`src/rtl/main_memory_ctrl_pkg.sv`:
```
// Shared definitions for the main-memory controller behind the 2-way cache.
// Optional statistics counters are enabled with the MAIN_MEM_STATS_EN macro.
package main_memory_ctrl_pkg;

  // Block address / data widths shared with the cache
  localparam int MEM_ADDR_W  = 5;
  localparam int MEM_DATA_W  = 4;

  // Phase counter width (LATENCY legal range 1..15)
  localparam int PHASE_CNT_W = 4;

  // Width of the optional saturating statistics counters
  localparam int STAT_W      = 8;

  typedef enum logic [1:0] {
    ST_IDLE,
    ST_WB,
    ST_RD,
    ST_RESP
  } mem_state_e;

endpackage

```
`src/rtl/main_memory_ctrl_timer.sv`:
```
// mem_phase_timer: loadable down-counter timing one memory phase (WB or RD).
// done is high while the count reads zero.
module mem_phase_timer
  import main_memory_ctrl_pkg::*;
(
  input  logic                   clock,
  input  logic                   reset_n,
  input  logic                   load,
  input  logic [PHASE_CNT_W-1:0] load_val,
  output logic                   done
);

  logic [PHASE_CNT_W-1:0] count_q;
  logic [PHASE_CNT_W-1:0] count_d;

  // Next count: reload, else decrement until zero
  always_comb begin
    count_d = count_q;
    if (load) begin
      count_d = load_val;
    end else if (count_q != '0) begin
      count_d = count_q - PHASE_CNT_W'(1);
    end
  end

  // Count register
  always_ff @(posedge clock or negedge reset_n) begin
    if (!reset_n) begin
      count_q <= '0;
    end else begin
      count_q <= count_d;
    end
  end

  assign done = (count_q == '0);

endmodule

```
`src/rtl/main_memory_ctrl.sv`:
```
// main_memory_ctrl: services cache misses with an optional write-back followed
// by an optional fill read, each phase lasting LATENCY cycles.
// Define MAIN_MEM_STATS_EN to add saturating fill/write-back counters.
module main_memory_ctrl
  import main_memory_ctrl_pkg::*;
#(
  parameter int ADDR_W  = MEM_ADDR_W,
  parameter int DATA_W  = MEM_DATA_W,
  parameter int LATENCY = 3
) (
  input  logic              clock,
  input  logic              reset_n,
  input  logic              req_valid,
  output logic              req_ready,
  input  logic              req_wb,
  input  logic [ADDR_W-1:0] req_wb_addr,
  input  logic [DATA_W-1:0] req_wb_data,
  input  logic              req_fill,
  input  logic [ADDR_W-1:0] req_fill_addr,
  output logic              resp_valid,
  output logic [DATA_W-1:0] resp_rdata,
`ifdef MAIN_MEM_STATS_EN
  output logic [STAT_W-1:0] stat_rd_cnt,
  output logic [STAT_W-1:0] stat_wr_cnt,
`endif
  output logic              busy
);

  localparam int                     DEPTH  = 2 ** ADDR_W;
  localparam logic [PHASE_CNT_W-1:0] LAT_M1 = PHASE_CNT_W'(LATENCY - 1);

  mem_state_e        state_q, state_d;
  logic              fill_q, fill_d;
  logic [ADDR_W-1:0] wb_addr_q, wb_addr_d;
  logic [DATA_W-1:0] wb_data_q, wb_data_d;
  logic [ADDR_W-1:0] fill_addr_q, fill_addr_d;
  logic [DATA_W-1:0] rdata_q, rdata_d;
  logic              resp_valid_q, resp_valid_d;
  logic              req_ready_q, req_ready_d;
  logic              busy_q, busy_d;
  logic [DATA_W-1:0] mem_q [DEPTH];

  logic accept;
  logic timer_load;
  logic timer_done;
  logic mem_we;
  logic rd_fire;

  mem_phase_timer u_timer (
    .clock    (clock),
    .reset_n  (reset_n),
    .load     (timer_load),
    .load_val (LAT_M1),
    .done     (timer_done)
  );

  assign accept = req_valid && req_ready_q && (req_wb || req_fill);

  // Next-state, request capture, phase control and registered-output decode
  always_comb begin
    state_d     = state_q;
    fill_d      = fill_q;
    wb_addr_d   = wb_addr_q;
    wb_data_d   = wb_data_q;
    fill_addr_d = fill_addr_q;
    rdata_d     = rdata_q;
    timer_load  = 1'b0;
    mem_we      = 1'b0;
    rd_fire     = 1'b0;

    case (state_q)
      ST_IDLE: begin
        if (accept) begin
          fill_d      = req_fill;
          wb_addr_d   = req_wb_addr;
          wb_data_d   = req_wb_data;
          fill_addr_d = req_fill_addr;
          timer_load  = 1'b1;
          state_d     = req_wb ? ST_WB : ST_RD;
        end
      end
      ST_WB: begin
        if (timer_done) begin
          mem_we = 1'b1;
          if (fill_q) begin
            timer_load = 1'b1;
            state_d    = ST_RD;
          end else begin
            state_d = ST_RESP;
          end
        end
      end
      ST_RD: begin
        if (timer_done) begin
          rd_fire = 1'b1;
          state_d = ST_RESP;
        end
      end
      ST_RESP: state_d = ST_IDLE;
      default: state_d = ST_IDLE;
    endcase

    // The write-back commits at an earlier edge, so mem_q already holds it here
    if (rd_fire) begin
      rdata_d = mem_q[fill_addr_q];
    end

    req_ready_d  = (state_d == ST_IDLE);
    busy_d       = (state_d != ST_IDLE);
    resp_valid_d = (state_d == ST_RESP);
  end

  // Controller state, captured request and registered outputs
  always_ff @(posedge clock or negedge reset_n) begin
    if (!reset_n) begin
      state_q      <= ST_IDLE;
      fill_q       <= 1'b0;
      wb_addr_q    <= '0;
      wb_data_q    <= '0;
      fill_addr_q  <= '0;
      rdata_q      <= '0;
      resp_valid_q <= 1'b0;
      req_ready_q  <= 1'b1;
      busy_q       <= 1'b0;
    end else begin
      state_q      <= state_d;
      fill_q       <= fill_d;
      wb_addr_q    <= wb_addr_d;
      wb_data_q    <= wb_data_d;
      fill_addr_q  <= fill_addr_d;
      rdata_q      <= rdata_d;
      resp_valid_q <= resp_valid_d;
      req_ready_q  <= req_ready_d;
      busy_q       <= busy_d;
    end
  end

  // Backing store: reset image mem[i] = i, written at write-back commit
  always_ff @(posedge clock or negedge reset_n) begin
    if (!reset_n) begin
      for (int unsigned i = 0; i < DEPTH; i++) begin
        mem_q[i] <= DATA_W'(i);
      end
    end else if (mem_we) begin
      mem_q[wb_addr_q] <= wb_data_q;
    end
  end

  assign req_ready  = req_ready_q;
  assign busy       = busy_q;
  assign resp_valid = resp_valid_q;
  assign resp_rdata = rdata_q;

`ifdef MAIN_MEM_STATS_EN
  logic [STAT_W-1:0] stat_rd_q, stat_rd_d;
  logic [STAT_W-1:0] stat_wr_q, stat_wr_d;

  // Saturating event counters
  always_comb begin
    stat_rd_d = stat_rd_q;
    stat_wr_d = stat_wr_q;
    if (rd_fire && (stat_rd_q != '1)) begin
      stat_rd_d = stat_rd_q + STAT_W'(1);
    end
    if (mem_we && (stat_wr_q != '1)) begin
      stat_wr_d = stat_wr_q + STAT_W'(1);
    end
  end

  // Counter registers
  always_ff @(posedge clock or negedge reset_n) begin
    if (!reset_n) begin
      stat_rd_q <= '0;
      stat_wr_q <= '0;
    end else begin
      stat_rd_q <= stat_rd_d;
      stat_wr_q <= stat_wr_d;
    end
  end

  assign stat_rd_cnt = stat_rd_q;
  assign stat_wr_cnt = stat_wr_q;
`endif

endmodule

```
`config.mk`:
```
export PLATFORM = ihp-sg13g2
export DESIGN_NAME = main_memory_ctrl
export DESIGN_NICKNAME = d
export VERILOG_FILES = /design/src/rtl/main_memory_ctrl_pkg.sv /design/src/rtl/main_memory_ctrl_timer.sv /design/src/rtl/main_memory_ctrl.sv
export SDC_FILE = /design/constraint.sdc
export NUM_CORES = 1
export LEC_CHECK = 0
export ABC_CLOCK_PERIOD_IN_PS = 2600
export BUFFER_PORTS_ARGS = -buffer_cell sg13g2_buf_2
export CAP_MARGIN = 30
export CORE_MARGIN = 20
export CORE_UTILIZATION = 60
export DETAILED_ROUTE_END_ITERATION = 12
export PLACE_DENSITY = 0.81
export SYNTH_ARGS = -nofsm -noshare
export SYNTH_HDL_FRONTEND = slang
export SYNTH_SLANG_ARGS = --single-unit
```
`constraint.sdc`:
```
create_clock -name clock -period 2.6 [get_ports clock]
set_input_delay 0.52 -clock clock [delete_from_list [all_inputs] [get_ports clock]]
set_output_delay 0.52 -clock clock [all_outputs]
set_load 0.01 [all_outputs]
```
==> run_results.csv, run 1 <==
group,metric,value,unit
global_routing,grt_pass1_vias,5353,
drt,postRouteAntennaNets,0,
setup_path,critPathBufInv,0,
synth,yosysSeqAreaShare,57.43,%
final_layout,fillerInstances,865,
timing,setup_viol,0,
timing,slew_violations,0,
pwr,p_leak,511.6,nW
job,drv_cap,0,
setup_path,path_delay_family,"simple AND/OR/NAND/NOR gates",
floorplanning,ioPinCount,26,
setup_path,cp-startpoint,"u_timer.count_q[0]$_DFFE_PN0P_",
final_layout,n_antenna_cell,0,
clock_tree,hold_buffers,0,
setup_path,path_max_fanout,8,
timing,final.setup.worst_slack,875.4,ps
floorplanning,die-area,35690,µm²
setup_path,reg2reg_slack,880,ps
timing,fin_crit,1725,ps
floorplanning,die_h,188.9,µm
global_routing,grt_usage,9.472,%
timing,maxSlewHeadroom,77.89,%
final_layout,seq_area,7642,µm²
clock_tree,clock_latency,380,ps
setup_path,r2r_cells,4,
clock_tree,postCtsResizedCells,0,
timing,post-route-period-util,66.33,%
clock_tree,cts_max_path_buffers,3,
drt,routed_via_density,7.117,
setup_path,endpoint_kind,"register",
synth,ys_types,31,
synth,netlist_instances,649,
clock_tree,clkSinkCount,156,
timing,drv_fanout,1,
setup_path,arrival,1970,ps
clock_tree,htree_levels,5,
drt,drt_iter0_drc,350,
setup_path,crit_path_max_incr_delay,530,ps
setup_path,cp-start-kind,"register",
final_layout,drive_gt1_share,12.91,%
clock_tree,cts_tree,"built",
drt,dr.pass1.iters,5,
clock_tree,root_buffer,"buf_8",
synth,syn_avg_cell_area,20.50,µm²
clock_tree,postCtsSetupBuffers,0,
clock_tree,cts.reportedPaths.clkPinSlew,30,ps
setup_path,crit_path_top_delay_cell,"nand4_1",
pwr,irDropWorstVdd,6040,µV
setup_path,crit_path_cell_trace,"nor4_2 -> nand4_1 -> nor2_1 -> mux2_1",
global_routing,gr-total-overflow,0,
drt,drt_drc_violations_left,0,
placement,place.port_buffers,25,
timing,hold_viol,0,
setup_path,cp_data_required_time,2850,ps
timing,fin_skew,11.65,ps
setup_path,crit_type,"reg -> reg",
placement,dp_hpwl,17890,µm
drt,drt_wl_total,24780,µm
floorplanning,die_x,188.9,µm
synth,synth_area,13310,µm²
global_routing,grt_max_degree,17,
worst_hold_path,hold_path.startpoint,"mem_q[118]$_DFFE_PN0P_",
clock_tree,cts_made_buffers,49,
floorplanning,tap_cells,0,
floorplanning,rows,38,
timing,rsz0062_at_grt,"false",
synth,ys_ff_latch,156,
placement,gp_congestion,0.5198,
worst_hold_path,hold_end,"mem_q[118]$_DFFE_PN0P_",
final_layout,fin_nets,753,
synth,yosys_warnings,1,
timing,worstMarginPinSlew,554.5,ps
setup_path,reg2reg_to,"mem_q[33]$_DFFE_PN1P_",
final_layout,area_growth,13.17,%
timing,max_freq,579.8,MHz
placement,dpl_worst_slack,875.5,ps
floorplanning,core_area,21300,µm²
drt,wl_per_cell,33.67,µm
drt,route.vias.total,5238,
run_status,violations,"max-fanout violations",
pwr,power-per-cell-area,647.2,nW/µm²
global_routing,grt_antenna_before_repair,0,
run_status,status,"finished, violations left",
worst_hold_path,hold_depth,2,
synth,synth_nets,668,
timing,setup_tns,0,ps
global_routing,grt_pass1_wl,38580,µm
floorplanning,initial_utilization,62.46,%
final_layout,multi_input_area,5020,µm²
worst_hold_path,hold_class,"reg -> reg",
setup_path,timing.rr.start,"u_timer.count_q[0]$_DFFE_PN0P_",
synthesized netlist by cell type:
cell	count	area share [%]
o21ai_1	92	6.3
a21oi_1	16	1.1
inv_1	39	1.6
a221oi_1	4	0.44
buf_4	1	0.11
nand2b_1	12	0.82
nand3_1	5	0.34
buf_1	39	2.1
nand2_2	10	0.82
or3_1	1	0.095
nand4_1	3	0.25
nor4_2	3	0.49
a21o_1	3	0.29
a22oi_1	6	0.49
dfrbpq_1	156	57
mux4_1	29	8.3
or2_1	4	0.27
nor2b_1	16	1.1
or4_1	2	0.22
nor2b_2	1	0.095
nor2_2	5	0.41
and3_1	3	0.29
mux2_1	63	8.6
nor4_1	1	0.082
nand2_1	98	5.3
nor2_1	16	0.87
nor3_1	5	0.34
and2_1	5	0.34
buf_8	3	0.53
nand3b_1	1	0.095
buf_2	7	0.48
final cells by class:
type / count / area share [%]
timing repair buffer: 84 / 4.373
inverter: 39 / 1.410
sequential: 156 / 50.75
clock inverter: 4 / 0.1446
multi-input combinational: 404 / 33.34
clock buffer: 49 / 9.988
through the flow:
stage                     area [µm²]  util [%]  instances  hold WS (ps)  power (mW)
after floorplan                13310         -        649         260.5       6.450
after global placement         13530     63.52        683         270.0       6.989
after detailed placement       13530     63.52        683         274.8       7.087
after CTS                      15060     70.69        736         281.4       9.746
after global routing           15060     70.69        736         290.7       10.10
final                          15060     70.69        736         280.6       9.747
cells in the final DEF (no fill, tap or decap):
cell type and n:
dfrbpq_1 156, nand2_1 98, o21ai_1 92, mux2_1 63
buf_1 57, inv_1 43, buf_8 33, mux4_1 29
buf_2 27, nor2b_1 16, nor2_1 16, a21oi_1 16
buf_16 16, nand2b_1 12, nand2_2 10, a22oi_1 6
nand3_1 5, and2_1 5, nor2_2 5, nor3_1 5
or2_1 4, a221oi_1 4, nor4_2 3, a21o_1 3
nand4_1 3, and3_1 3, or4_1 2, nor4_1 1
nand3b_1 1, or3_1 1, nor2b_2 1
logic make-up (layout without fill, tap and decap cells):
group | count (synthesis) | count (layout) | synth area share [%]
AND/OR/NAND/NOR | 191 | 191 | 12.26
flip-flops | 156 | 156 | 57.43
AO/OA/AOI/OAI | 121 | 121 | 8.575
buffers and inverters | 89 | 176 | 4.841
multiplexers | 92 | 92 | 16.89
state kept, by name, indices dropped and copies added (netlist names):
register,cells
fill_q,1
mem_q,128
u_timer.count_q,4
wb_data_q,4
fill_addr_q,5
req_ready,1
busy,1
state_q,2
resp_valid,1
wb_addr_q,5
resp_rdata,4
layer usage:
layer	vias up	track usage [%]	wire length [µm]
Metal1	2561	-	-
Metal2	2506	23.93	12480
Metal3	171	14.93	11130
Metal4	0	0.04973	1168
Metal5	-	0	0
worst min-delay path: cells and delay by family (launching register included):
family          cells  cell delay [ps]
compound gates      1               40
flops               1              170
simple gates        1               40
power breakdown:
part | switching [mW] | internal, mW
combinational | 1.10 | 1.14
clock | 0.817 | 1.83
sequential | 0.409 | 4.46
worst max-delay path by stage:
stage                                     endpoint  slack (ps)  cells past startpoint
after floorplan           wb_data_q[2]$_DFFE_PN0P_        1150                      6
after global placement       mem_q[35]$_DFFE_PN0P_         950                      4
after detailed placement     mem_q[33]$_DFFE_PN1P_         880                      4
after CTS                    mem_q[34]$_DFFE_PN1P_         870                      4
after global routing         mem_q[33]$_DFFE_PN1P_         670                      4
final                        mem_q[33]$_DFFE_PN1P_         880                      4
No activity file was read; power rests on OpenSTA's default activity.
==> inputs of run 2 (changes only) <==
Settings changed: ABC_AREA set to 1, ABC_CLOCK_PERIOD_IN_PS 2600 to 1790.
Clock period 2.6 ns to 1.79 ns, I/O delays scaled along.
==> run_results.csv, run 2 <==
group,metric,value,unit
synth,synth_area,13760,µm²
clock_tree,cts_made_buffers,49,
floorplanning,tap_cells,0,
worst_hold_path,hold_class,"in -> reg",
placement,place.port_buffers,25,
timing,maxSlewHeadroom,82.71,%
setup_path,cp-startpoint,"u_timer.count_q[0]$_DFFE_PN0P_",
floorplanning,rows,39,
setup_path,crit_path_top_delay_cell,"nand3_1",
pwr,p_leak,530.4,nW
clock_tree,clkSinkCount,156,
synth,synth_most_common_cell,"nand2_1",
run_status,violations,"max-fanout violations",
run_status,status,"finished, violations left",
drt,drt_drc_violations_left,0,
job,drv_cap,0,
timing,drv_fanout,1,
final_layout,top_regs,"mem_q (128), fill_addr_q (5), wb_addr_q (5)",
synth,ys_ff_latch,156,
placement,dp.cells,933,
drt,route.vias.total,6659,
setup_path,crit_end,"mem_q[92]$_DFFE_PN0P_",
floorplanning,core_area,22290,µm²
setup_path,timing.rr.start,"u_timer.count_q[0]$_DFFE_PN0P_",
synth,netlist_instances,885,
timing,slew_violations,0,
final_layout,area_growth,13.03,%
setup_path,path_max_fanout,8,
synth,synthXorXnorAreaFrac,0.1055,%
timing,setup_tns,0,ps
synth,yosys-top-cells-area,"dfrbpq_1 56%, nand2_1 13%, o21ai_1 8.8%",
setup_path,crit_type,"reg -> reg",
placement,gp_congestion,0.4968,
setup_path,reg2reg_to,"mem_q[92]$_DFFE_PN0P_",
clock_tree,root_buffer,"buf_8",
final_layout,fin_nets,1003,
worst_hold_path,hold_depth,3,
synth,ys.flop_type,"dfrbpq_1",
final_layout,instances_no_fill,986,
global_routing,grt_pass1_vias,6407,
drt,postRouteAntennaNets,0,
clock_tree,cts_max_path_buffers,3,
timing,hold_viol,0,
drt,wl_per_cell,27.75,µm
timing,max_freq,630.8,MHz
floorplanning,die_x,191.4,µm
global_routing,grt_antenna_before_repair,0,
clock_tree,htree_levels,5,
setup_path,reg2reg_slack,200,ps
drt,routed_via_density,6.754,
floorplanning,initial_utilization,61.73,%
pwr,power-per-cell-area,823.5,nW/µm²
timing,post-route-period-util,88.57,%
final_layout,most-common-layout-cells,"251 x nand2_1, 156 x dfrbpq_1, 133 x o21ai_1, 124 x nand3_1, 95 x buf_1",
setup_path,crit_path_max_incr_delay,380,ps
clock_tree,cts_tree,"built",
timing,worstMarginPinSlew,433.5,ps
synth,ys_types,24,
synth,yosys_warnings,1,
final_layout,mostFrequentLayoutCell,"nand2_1",
timing,rsz0062_at_grt,"false",
synth,yosysSeqAreaShare,55.54,%
clock_tree,hold_buffers,0,
clock_tree,postCtsSetupBuffers,0,
drt,drt_iter0_drc,487,
timing,fin_crit,1585,ps
setup_path,critPathMostFrequentCell,"nand2_2",
setup_path,r2r_cells,8,
clock_tree,postCtsResizedCells,0,
synth,synth_commonest_cells,"251 x nand2_1, 156 x dfrbpq_1, 133 x o21ai_1",
timing,timing.hold.ws,176.0,ps
final_layout,largest_register_ffs,128,
synth,synth_compound_area_share,10.56,%
global_routing,grt_usage,10.19,%
setup_path,cp-start-kind,"register",
floorplanning,ioPinCount,26,
timing,setup_viol,0,
final_layout,top_register,"mem_q",
synth,synthMuxAreaShare,0.6593,%
timing,fin_skew,5.028,ps
setup_path,crit_path_cell_trace,"nor3_2 -> nand2_2 -> inv_4 -> nand2_2 -> nor2_2 -> buf_1 -> nand3_1 -> o21ai_1",
synth,synth_comb_area_leader,"simple AND/OR/NAND/NOR gates",
drt,dr.pass1.iters,5,
synth,yosys.area_share.simple,26.54,%
drt,drt_wl_total,27360,µm
setup_path,cp_data_required_time,2010,ps
global_routing,grt_pass1_wl,43410,µm
floorplanning,die_h,191.4,µm
global_routing,gr-total-overflow,0,
synth,yosysTopAreaCell,"dfrbpq_1",
setup_path,arrival,1800,ps
final_layout,drive_gt1_share,8.925,%
synth,synth_nets,904,
clock_tree,cts.reportedPaths.clkPinSlew,30,ps
final_layout,fillerInstances,980,
pwr,irDropWorstVdd,11670,µV
synth,netlist.area_leader.share,55.54,%
floorplanning,die-area,36650,µm²
synth,syn_avg_cell_area,15.55,µm²
global_routing,grt_max_degree,17,
clock_tree,clock_latency,360,ps
setup_path,endpoint_kind,"register",
final_layout,n_antenna_cell,0,
placement,dp_hpwl,19570,µm
==> run 2: cell types whose count changed after synthesis, sizes merged, moves of 8 or more <==
cell,delta
o21ai,+41
nand2,+145
mux4,-29
nor2b,-8
nand2b,+23
inv,-8
nand3,+119
a21oi,+10
mux2,-58
buf,+29
==> run 2: how the worst min path moves through the flow <==
stage | endpoint | slack (ps) | start
2_1_floorplan | mem_q[16]$_DFFE_PN1P_ | 270 | mem_q[16]$_DFFE_PN1P_
6_report | wb_data_q[2]$_DFFE_PN0P_ | 180 | req_wb_data[2]
3_3_place_gp | mem_q[30]$_DFFE_PN0P_ | 280 | mem_q[30]$_DFFE_PN0P_
3_5_place_dp | mem_q[30]$_DFFE_PN0P_ | 280 | mem_q[30]$_DFFE_PN0P_
4_1_cts | wb_data_q[2]$_DFFE_PN0P_ | 150 | req_wb_data[2]
5_1_grt | wb_data_q[2]$_DFFE_PN0P_ | 150 | req_wb_data[2]
==> run 2: area by class of cell <==
| type | instances | area, µm² | share of cell area [%] |
|---|---|---|---|
| flip-flops and latches | 156 | 7642 | 49.14 |
| inverters | 31 | 174.2 | 1.120 |
| clock buffers | 49 | 1504 | 9.671 |
| repair buffers | 127 | 999.7 | 6.428 |
| clock inverters | 4 | 21.77 | 0.1400 |
| multi-input cells | 619 | 5211 | 33.50 |
==> run 2: per-stage QoR <==
stage | power [mW] | util (%) | cell area, µm² | setup WS [ps]
5_1_grt | 13.32 | 69.78 | 15550 | 80.11
3_5_place_dp | 8.914 | 62.93 | 14030 | 270.5
4_1_cts | 12.76 | 69.78 | 15550 | 256.3
6_report | 12.81 | 69.78 | 15550 | 204.6
2_1_floorplan | 7.940 | - | 13760 | 677.4
3_3_place_gp | 8.835 | 62.93 | 14030 | 336.1
==> run 2: worst max-delay path, delay by kind of cell, from the launching register on <==
kind / cells / cell delay [ps]
buffers and inverters: 2 / 250
AND/OR/NAND/NOR: 5 / 810
AO/OA/AOI/OAI: 1 / 160
flip-flops: 1 / 210
==> run 2: cells by family (layout without fill, tap and decap cells) <==
family	after synthesis	count (layout)
muxes	5	5
AOI/OAI and AO/OA	160	160
and+or+nand+nor	453	453
buffers and inverters	110	211
DFF	156	156
xor gates and xnor gates	1	1
==> run 2: routing by layer <==
| layer | GRT usage, % | up-vias | wire length (µm) |
|---|---|---|---|
| Metal1 | - | 3233 | - |
| Metal5 | 0 | - | 39 |
| Metal4 | 0.3688 | 9 | 1592 |
| Metal3 | 15.09 | 266 | 11420 |
| Metal2 | 26.71 | 3151 | 14320 |
==> run 2: power breakdown <==
part / switching (mW) / internal [mW]
Sequential: 0.397 / 5.83
Clock: 1.16 / 2.65
Combinational: 1.82 / 0.944
Total: 3.38 / 9.43
==> inputs of run 3 (changes only) <==
Settings changed: CAP_MARGIN 30 to unset, CORE_MARGIN 20 to 18.
==> run_results.csv, run 3 (same netlist as run 2, synthesis figures left out) <==
group,metric,value,unit
run_status,status,"finished, violations left",
run_status,violations,"max-fanout violations",
setup_path,r2r_cells,9,
clock_tree,cts_tree,"built",
floorplanning,die_h,187.4,µm
global_routing,grt_usage,10.36,%
placement,dpl_worst_slack,296.0,ps
clock_tree,cts.reportedPaths.clkPinSlew,30,ps
clock_tree,hold_buffers,0,
final_layout,area_growth,12.51,%
clock_tree,htree_levels,5,
floorplanning,die_x,187.4,µm
final_layout,instances_no_fill,974,
clock_tree,cts_made_buffers,49,
drt,dr.pass1.iters,5,
global_routing,grt_pass1_wl,42810,µm
floorplanning,rows,39,
setup_path,crit_path_max_incr_delay,360,ps
drt,route.vias.total,6504,
final_layout,most-common-layout-cells,"251 x nand2_1, 156 x dfrbpq_1, 133 x o21ai_1, 124 x nand3_1, 82 x buf_1",
setup_path,critPathBufInv,2,
clock_tree,clock_latency,370,ps
global_routing,gr-total-overflow,0,
placement,gp_congestion,0.4837,
job,drv_cap,0,
setup_path,crit_path_top_delay_cell,"nand3_1",
floorplanning,core_area,22290,µm²
placement,dpl-instance-area,13960,µm²
clock_tree,postCtsSetupBuffers,0,
pwr,p_comb_share,21.7,%
timing,setup_tns,0,ps
worst_hold_path,hold_class,"in -> reg",
setup_path,critPathMostFrequentCell,"nand2_2",
timing,fin_skew,6.462,ps
pwr,irDropWorstVdd,72760,µV
setup_path,cp_data_required_time,2020,ps
global_routing,grt_antenna_before_repair,0,
final_layout,n_antenna_cell,0,
setup_path,crit_type,"reg -> reg",
timing,hold_viol,0,
floorplanning,initial_utilization,61.73,%
drt,drt_wl_total,27220,µm
timing,worstMarginPinSlew,443.8,ps
clock_tree,root_buffer,"buf_8",
final_layout,mostFrequentLayoutCell,"nand2_1",
timing,rsz0062_at_grt,"false",
drt,routed_via_density,6.678,
clock_tree,cts_max_path_buffers,3,
final_layout,fillerInstances,1005,
final_layout,final_util,69.46,%
timing,max_freq,635.7,MHz
floorplanning,die-area,35130,µm²
global_routing,grt_pass1_vias,6322,
timing,setup_viol,0,
pwr,seqPwrFrac,48.5,%
drt,wl_per_cell,27.94,µm
timing,drv_fanout,1,
timing,timing.hold.ws,171.9,ps
timing,fin_crit,1573,ps
pwr,power-per-cell-area,828.5,nW/µm²
final_layout,design_area,15480,µm²
final_layout,top_regs,"mem_q (128), fill_addr_q (5), wb_addr_q (5)",
drt,drt_iter0_drc,535,
final_layout,drive_gt1_share,9.138,%
setup_path,arrival,1810,ps
clock_tree,clkSinkCount,156,
setup_path,path_max_fanout,8,
final_layout,fin_nets,991,
floorplanning,ioPinCount,26,
timing,maxSlewHeadroom,82.30,%
setup_path,path_delay_family,"simple AND/OR/NAND/NOR gates",
worst_hold_path,hold_depth,3,
global_routing,grt_max_degree,17,
floorplanning,tap_cells,0,
drt,postRouteAntennaNets,0,
setup_path,cp-start-kind,"register",
final_layout,top_register,"mem_q",
pwr,netSwitchingFraction,26.50,%
placement,place.port_buffers,25,
drt,drt_drc_violations_left,0,
final_layout,largest_register_ffs,128,
placement,dp_hpwl,19660,µm
placement,dp.cells,921,
timing,slew_violations,0,
pwr,power,12.83,mW
pwr,power_frac_clock,29.8,%
setup_path,crit_path_cell_trace,"nor3_2 -> nand2_2 -> inv_4 -> nand2_2 -> nor2b_2 -> buf_1 -> nand3_1 -> nand2_1 -> o21ai_1",
setup_path,path_depth,9,
timing,post-route-period-util,87.88,%
pwr,p_leak,532.8,nW
pwr,p_sw,3.400,mW
timing,final.setup.worst_slack,216.9,ps
pwr,p_int,9.427,mW
setup_path,endpoint_kind,"register",
clock_tree,postCtsResizedCells,0,
run 3: changes by cell type in the layout (fill, tap and decap cells not counted), sizes merged:
cell	before	now
buf	176	164
run 3: final cells by class:
cell class	instances	area (µm²)	area share [%]
Multi-Input combinational cell	619	5211	33.66
Clock inverter	4	21.77	0.1406
Clock buffer	49	1504	9.715
Sequential cell	156	7642	49.36
Timing Repair Buffer	115	929.0	6.000
Inverter	31	174.2	1.125
run 3: path summary, 6_finish.rpt:
check	from	end	slack [ps]
setup / recovery	u_timer.count_q[0]$_DFFE_PN0P_	mem_q[44]$_DFFE_PN0P_	220
hold reg to reg	mem_q[7]$_DFFE_PN1P_	mem_q[7]$_DFFE_PN1P_	290
max in group asynchronous	reset_n	mem_q[116]$_DFFE_PN0P_	970
setup reg to reg	u_timer.count_q[0]$_DFFE_PN0P_	mem_q[44]$_DFFE_PN0P_	220
min in group asynchronous	reset_n	mem_q[124]$_DFFE_PN0P_	320
hold / removal	req_wb_data[0]	wb_data_q[0]$_DFFE_PN0P_	170
run 3: power groups by stage:
stage | Sequential (mW) | Combinational, mW | Clock, mW
after floorplan | 6.08 | 1.86 | 0
after global placement | 6.23 | 2.61 | 0
after detailed placement | 6.25 | 2.69 | 0
after CTS | 6.22 | 2.72 | 3.83
after global routing | 6.28 | 3.04 | 3.98
final | 6.22 | 2.78 | 3.83
run 3: tightest hold or removal path, delay by kind of cell:
| family | cells | cell delay (ps) |
|---|---|---|
| simple gates | 1 | 60 |
| buf+inv | 1 | 60 |
| compound gates | 1 | 30 |
run 3: metal layers:
| layer | track usage [%] | wire length, µm | up-vias |
|---|---|---|---|
| Metal5 | 0 | 0 | - |
| Metal2 | 26.32 | 13750 | 3003 |
| Metal1 | - | - | 3212 |
| Metal3 | 16.11 | 11870 | 289 |
| Metal4 | 0.2261 | 1592 | 0 |
